$ cat src/rtl/stdp_kernel_lut.sv
// STDP kernel lookup: request FIFO feeding a lookup stage (L) and an output stage (O),
// with runtime-writable potentiation/depression tables.
module stdp_kernel_lut #(
    parameter int DT_W       = 8,
    parameter int OUT_W      = 24,
    parameter int DEPTH      = 32,
    parameter int FIFO_DEPTH = 4,
    parameter int TAG_W      = 4
) (
    input  logic                     clk,
    input  logic                     rst,
    input  logic                     cfg_we,
    input  logic                     cfg_sel,
    input  logic [$clog2(DEPTH)-1:0] cfg_addr,
    input  logic [OUT_W-1:0]         cfg_data,
    input  logic                     req_valid,
    output logic                     req_ready,
    input  logic                     req_sign,
    input  logic [DT_W-1:0]          req_mag,
    input  logic [TAG_W-1:0]         req_tag,
    output logic                     rsp_valid,
    input  logic                     rsp_ready,
    output logic [OUT_W-1:0]         rsp_val,
    output logic                     rsp_sign,
    output logic [TAG_W-1:0]         rsp_tag,
    output logic                     rsp_clip,
    output logic                     busy
);

    localparam int AW = $clog2(DEPTH);
    localparam int PW = $clog2(FIFO_DEPTH);
    localparam int CW = PW + 1;
    localparam int EW = 1 + DT_W + TAG_W;

    // Handshakes: a transfer happens on a rising edge where valid && ready are both high;
    // a producer holding valid keeps its payload stable until that edge.

    logic [OUT_W-1:0] plus_q  [DEPTH];
    logic [OUT_W-1:0] plus_d  [DEPTH];
    logic [OUT_W-1:0] minus_q [DEPTH];
    logic [OUT_W-1:0] minus_d [DEPTH];

    logic [EW-1:0]    fifo_q [FIFO_DEPTH];
    logic [EW-1:0]    fifo_d [FIFO_DEPTH];
    logic [PW-1:0]    wr_ptr_q, wr_ptr_d;
    logic [PW-1:0]    rd_ptr_q, rd_ptr_d;
    logic [CW-1:0]    count_q, count_d;

    logic             l_valid_q, l_valid_d;
    logic             l_sign_q, l_sign_d;
    logic [TAG_W-1:0] l_tag_q, l_tag_d;
    logic [OUT_W-1:0] l_val_q, l_val_d;
    logic             l_clip_q, l_clip_d;

    logic             o_valid_q, o_valid_d;
    logic             o_sign_q, o_sign_d;
    logic [TAG_W-1:0] o_tag_q, o_tag_d;
    logic [OUT_W-1:0] o_val_q, o_val_d;
    logic             o_clip_q, o_clip_d;

    logic             fifo_full, fifo_empty, push, pop;
    logic             o_free, l_free;
    logic [EW-1:0]    head;
    logic             head_sign;
    logic [DT_W-1:0]  head_mag;
    logic [TAG_W-1:0] head_tag;
    logic [AW-1:0]    head_idx;
    logic             head_clip;
    logic [OUT_W-1:0] head_val;

    // Table writes land at the edge; a capture on that same edge still reads the old entry.
    always_comb begin
        plus_d  = plus_q;
        minus_d = minus_q;
        if (cfg_we) begin
            if (cfg_sel) plus_d[cfg_addr]  = cfg_data;
            else         minus_d[cfg_addr] = cfg_data;
        end
    end

    always_ff @(posedge clk or negedge rst) begin
        if (!rst) begin
            for (int i = 0; i < DEPTH; i++) begin
                plus_q[i]  <= '0;
                minus_q[i] <= '0;
            end
        end else begin
            plus_q  <= plus_d;
            minus_q <= minus_d;
        end
    end

    always_comb begin
        o_free     = !o_valid_q || rsp_ready;
        l_free     = !l_valid_q || o_free;
        fifo_full  = (count_q == CW'(FIFO_DEPTH));
        fifo_empty = (count_q == '0);
        push       = req_valid && !fifo_full;
        pop        = l_free && !fifo_empty;

        head      = fifo_q[rd_ptr_q];
        head_sign = head[EW-1];
        head_mag  = head[TAG_W +: DT_W];
        head_tag  = head[TAG_W-1:0];
        head_idx  = head_mag[AW-1:0];
        head_clip = ((head_mag >> AW) != '0);
        head_val  = '0;
        if (!head_clip) head_val = head_sign ? plus_q[head_idx] : minus_q[head_idx];
    end

    always_comb begin
        fifo_d   = fifo_q;
        wr_ptr_d = wr_ptr_q;
        rd_ptr_d = rd_ptr_q;
        count_d  = count_q;
        if (push) begin
            fifo_d[wr_ptr_q] = {req_sign, req_mag, req_tag};
            wr_ptr_d         = wr_ptr_q + PW'(1);
        end
        if (pop) rd_ptr_d = rd_ptr_q + PW'(1);
        case ({push, pop})
            2'b10:   count_d = count_q + CW'(1);
            2'b01:   count_d = count_q - CW'(1);
            default: count_d = count_q;
        endcase
    end

    // L refills from the FIFO whenever it empties or hands off to O; otherwise it holds.
    always_comb begin
        l_valid_d = l_valid_q;
        l_sign_d  = l_sign_q;
        l_tag_d   = l_tag_q;
        l_val_d   = l_val_q;
        l_clip_d  = l_clip_q;
        if (l_free) l_valid_d = pop;
        if (pop) begin
            l_sign_d = head_sign;
            l_tag_d  = head_tag;
            l_val_d  = head_val;
            l_clip_d = head_clip;
        end
    end

    always_comb begin
        o_valid_d = o_valid_q;
        o_sign_d  = o_sign_q;
        o_tag_d   = o_tag_q;
        o_val_d   = o_val_q;
        o_clip_d  = o_clip_q;
        if (o_free) begin
            o_valid_d = l_valid_q;
            if (l_valid_q) begin
                o_sign_d = l_sign_q;
                o_tag_d  = l_tag_q;
                o_val_d  = l_val_q;
                o_clip_d = l_clip_q;
            end
        end
    end

    always_ff @(posedge clk or negedge rst) begin
        if (!rst) begin
            for (int i = 0; i < FIFO_DEPTH; i++) fifo_q[i] <= '0;
            wr_ptr_q  <= '0;
            rd_ptr_q  <= '0;
            count_q   <= '0;
            l_valid_q <= 1'b0;
            l_sign_q  <= 1'b0;
            l_tag_q   <= '0;
            l_val_q   <= '0;
            l_clip_q  <= 1'b0;
            o_valid_q <= 1'b0;
            o_sign_q  <= 1'b0;
            o_tag_q   <= '0;
            o_val_q   <= '0;
            o_clip_q  <= 1'b0;
        end else begin
            fifo_q    <= fifo_d;
            wr_ptr_q  <= wr_ptr_d;
            rd_ptr_q  <= rd_ptr_d;
            count_q   <= count_d;
            l_valid_q <= l_valid_d;
            l_sign_q  <= l_sign_d;
            l_tag_q   <= l_tag_d;
            l_val_q   <= l_val_d;
            l_clip_q  <= l_clip_d;
            o_valid_q <= o_valid_d;
            o_sign_q  <= o_sign_d;
            o_tag_q   <= o_tag_d;
            o_val_q   <= o_val_d;
            o_clip_q  <= o_clip_d;
        end
    end

    assign req_ready = !fifo_full;
    assign rsp_valid = o_valid_q;
    assign rsp_val   = o_val_q;
    assign rsp_sign  = o_sign_q;
    assign rsp_tag   = o_tag_q;
    assign rsp_clip  = o_clip_q;
    assign busy      = !fifo_empty || l_valid_q || o_valid_q;

endmodule

$ cat config.mk
export PLATFORM = asap7
export DESIGN_NAME = stdp_kernel_lut
export DESIGN_NICKNAME = d
export VERILOG_FILES = /design/src/rtl/stdp_kernel_lut.sv
export SDC_FILE = /design/constraint.sdc
export NUM_CORES = 2
export LEC_CHECK = 0
export ABC_AREA = 1
export BUFFER_PORTS_ARGS = -buffer_cell BUFx2_ASAP7_75t_R
export CAP_MARGIN = 10
export CORE_MARGIN = 1
export CORE_UTILIZATION = 50
export CORNER = TC
export CTS_CLUSTER_DIAMETER = 30
export DETAILED_ROUTE_END_ITERATION = 8
export PLACE_DENSITY_LB_ADDON = 0.05
export SLEW_MARGIN = 20
export SYNTH_ARGS = -nofsm -noshare
export SYNTH_HDL_FRONTEND = slang
export SYNTH_SLANG_ARGS = --single-unit
export TNS_END_PERCENT = 20
$ cat constraint.sdc
# times in ps, capacitances in fF
create_clock -name clk -period 512 [get_ports clk]
set_input_delay 102.4 -clock clk [delete_from_list [all_inputs] [get_ports clk]]
set_output_delay 102.4 -clock clk [all_outputs]
set_load 1 [all_outputs]
==> results_dict.tcl <==
set metrics [dict create \
    slowest_stage "DFFASRHQNx1" \
    ctsHtreeMaxLevel 3 \
    dr.pass1.iters 6 \
    cpPeakStageDelay_ps 60 \
    r2r_cells 11 \
    drtAntennaViolNets 0 \
    wl_m4_um 4210 \
    core_um2 2790 \
    final_cell_mix "1795 x AO21x1, 1676 x NOR2x1, 1657 x DFFASRHQNx1, 1657 x TIEHIx1, 1602 x INVx1" \
    path_class "register to register" \
    wl_per_cell_um 2.90 \
    grt_pass1_wl_um 54500 \
    cts_buffers 97 \
    ys_ff_latch 1657 \
    crit_top_cell "OAI21x1" \
    wl_m2_um 13700 \
    worstSetupEndpointType "register" \
    violations "max-slew violations" \
    hold_viol_final 0 \
    cap_violations 0 \
    finalCriticalPeriod_ps 507 \
    vias 100000 \
    synth_seq_area_share_pct 44.8 \
    boundaryPins 81 \
    r2r_start "rd_ptr_q[1]" \
    clk_path_buf_depth 3 \
    crit_start "rd_ptr_q[1]" \
    syn_inst 10800 \
    first_iter_violations 2342 \
    netlist_area_um2 1400 \
    status "finished with violations" \
    area_delta_synth_final_pct 10.7 \
    clk_latency_ps 112 \
    final_util_pct 55.7 \
    dpl.hpwl_um 24700 \
    synth_ff_type "DFFASRHQNx1" \
    rsz0062_at_grt "yes" \
    grt_usage_pct 14.6 \
    drive_above_1_share_pct 7.55 \
    via_per_inst 7.76 \
    die_area_um2 3020 \
    fin_nets 12300 \
    critPathMaxFanout 24 \
    gp_congestion 0.584 \
    placed_cell_area_um2 1490 \
    synth_warnings 1 \
    yosysUniqueCellTypes 31 \
    crit_cells 11 \
    syn_avg_cell_area_um2 0.130 \
    fin_worst_skew_ps 13.9 \
    drc 0 \
    path_buf_inv 4 \
    min_path_cells 2 \
    setup_viol 0 \
    cts.clk_slew.worst_paths_ps 18 \
    critical_path_arrival_ps 587 \
    fin_area_um2 1550 \
    clock.fmax_ghz 1.97 \
    r2r_end "l_val_q[16]" \
    cts_tree "built" \
    layout_commonest_cell "AO21x1" \
    crit_family "compound AO/OA/AOI/OAI gates" \
    start_util_pct 50.4 \
    r2r_setup_slack_ps 5 \
    grt.overflow.total 0 \
    rows 195 \
    die_h_um 55.0 \
    power-per-cell-area_nw_per_um2 11100 \
    worst_slew_pin_slew_ps 360 \
    drt_wl_total_um 37500 \
    io_buffers 80 \
    clock-root-buffer "BUFx16f" \
    synthArstFlopShare_pct 100 \
    first_global_vias 86800 \
    required_ps 592 \
    min_path_type "input pin to register" \
    fillers 15300 \
    clock_sinks 1657 \
    cp-start-kind "register" \
    grt_max_degree 100 \
    endpoint "l_val_q[16]" \
    die_x_um 55.0 \
    ir_worst_vdd_uv 10000 \
    route.m3.wl_um 18800 \
    cellLeakagePower_nw 1100 \
    timing.final.max_slew_violations 38 \
    diodes 0 \
    path_cells "BUFx3, INVx4, BUFx3, AO21x1, OA22x2, BUFx12f, AOI21x1, OAI21x1, NAND2x1, OAI21x1, OAI21x1" \
    fin_crit_sh_pct 99.1 \
    relSlewSlack_pct -12.6 \
]
==> worst min-delay path by stage <==
stage	from	end	slack [ps]
after floorplan	l_tag_q[2]	l_tag_q[2]	57
after global placement	l_tag_q[2]	l_tag_q[2]	59
after detailed placement	l_tag_q[2]	l_tag_q[2]	59
after CTS	cfg_data[5]	plus_q[725]	0.7
after global routing	cfg_data[5]	plus_q[701]	15
final	cfg_data[5]	plus_q[725]	24
==> synthesized netlist by cell type (7+ instances only) <==
cell / count / area (µm²)
INVx1: 1630 / 71.3
NOR2x1: 1677 / 147
BUFx2: 795 / 58.0
NAND2x1: 897 / 78.5
OA21x2: 38 / 3.88
DFFASRHQNx1: 1657 / 628
AND3x1: 143 / 12.5
OR2x2: 24 / 2.10
BUFx3: 92 / 8.05
AO21x1: 1796 / 157
OAI21x1: 1160 / 135
AND2x2: 7 / 0.612
AOI21x1: 797 / 93.0
BUFx6f: 7 / 1.02
BUFx5: 16 / 1.87
==> power by group <==
group | total [mW] | leakage, nW | switching [mW] | internal [mW]
registers | 3.73 | 255 | 0.219 | 3.51
clock network | 3.73 | 86.3 | 1.46 | 2.27
logic | 9.74 | 762 | 6.89 | 2.86
total | 17.2 | 1100 | 8.57 | 8.64
==> metal layers <==
metal / vias up / GRT usage, % / part of all wire, %
M7: - / 0 / 0
M6: 0 / 0 / 0.019
M5: 8 / 1.88 / 1.9
M4: 357 / 3.21 / 11
M3: 6213 / 30.6 / 50
M2: 58500 / 35.6 / 37
M1: 35100 / - / -
==> sequential cells by signal (all words and copies together), names as in the netlist <==
name	cells
minus_q	768
fifo_q	52
l_val_q	24
rsp_clip	1
l_tag_q	4
count_q	3
l_clip_q	1
l_sign_q	1
wr_ptr_q	2
l_valid_q	1
rsp_valid	1
rsp_sign	1
rsp_tag	4
rsp_val	24
rd_ptr_q	2
plus_q	768
==> cell type report <==
class | count | area (µm²) | area share (%)
clock buffers | 146 | 51.4 | 3.31
clock inverters | 33 | 3.82 | 0.246
inverters | 1632 | 72.4 | 4.66
multi-input cells | 6569 | 634 | 40.8
flip-flops and latches | 1657 | 628 | 40.4
well taps | 587 | 17.1 | 1.10
tie cells | 1657 | 72.5 | 4.67
repair buffers | 635 | 74.3 | 4.78
==> repair_timing <==
| item | in CTS | in global routing |
|---|---|---|
| endpoints found under the setup margin | 3 | 14 |
| setup buffers | 1 | 5 |
| pin swaps | 1 | 8 |
| hold endpoints to repair | 47 | 0 |
| hold buffers | 16 | 0 |
| gates cloned | 0 | 1 |
| resized for setup | 6 | 14 |
==> cells by family (layout without fill, tap and decap cells) <==
group,Yosys count,count (layout),share of synthesized area [%]
flip-flops,1657,1657,44.8
XOR/XNOR,6,6,0.0686
AND/OR/NAND/NOR,2763,2763,17.3
buffers and inverters,2551,2446,10.1
other,1,1657,0.00312
AO/OA/AOI/OAI,3800,3800,27.8
==> metrics by stage <==
stage	instances	worst slack (ps)	setup TNS (ps)	hold WS, ps	power, mW
after floorplan	12400	135	0	56.7	11.4
after global placement	12700	10.1	0	59.0	13.4
after detailed placement	12700	8.56	0	59.0	13.4
after CTS	12900	3.46	0	0.723	17.1
after global routing	12900	-1.18	-2.88	15.2	17.7
final	12900	4.79	0	24.1	17.2
Power figures use the tool's default switching activity.
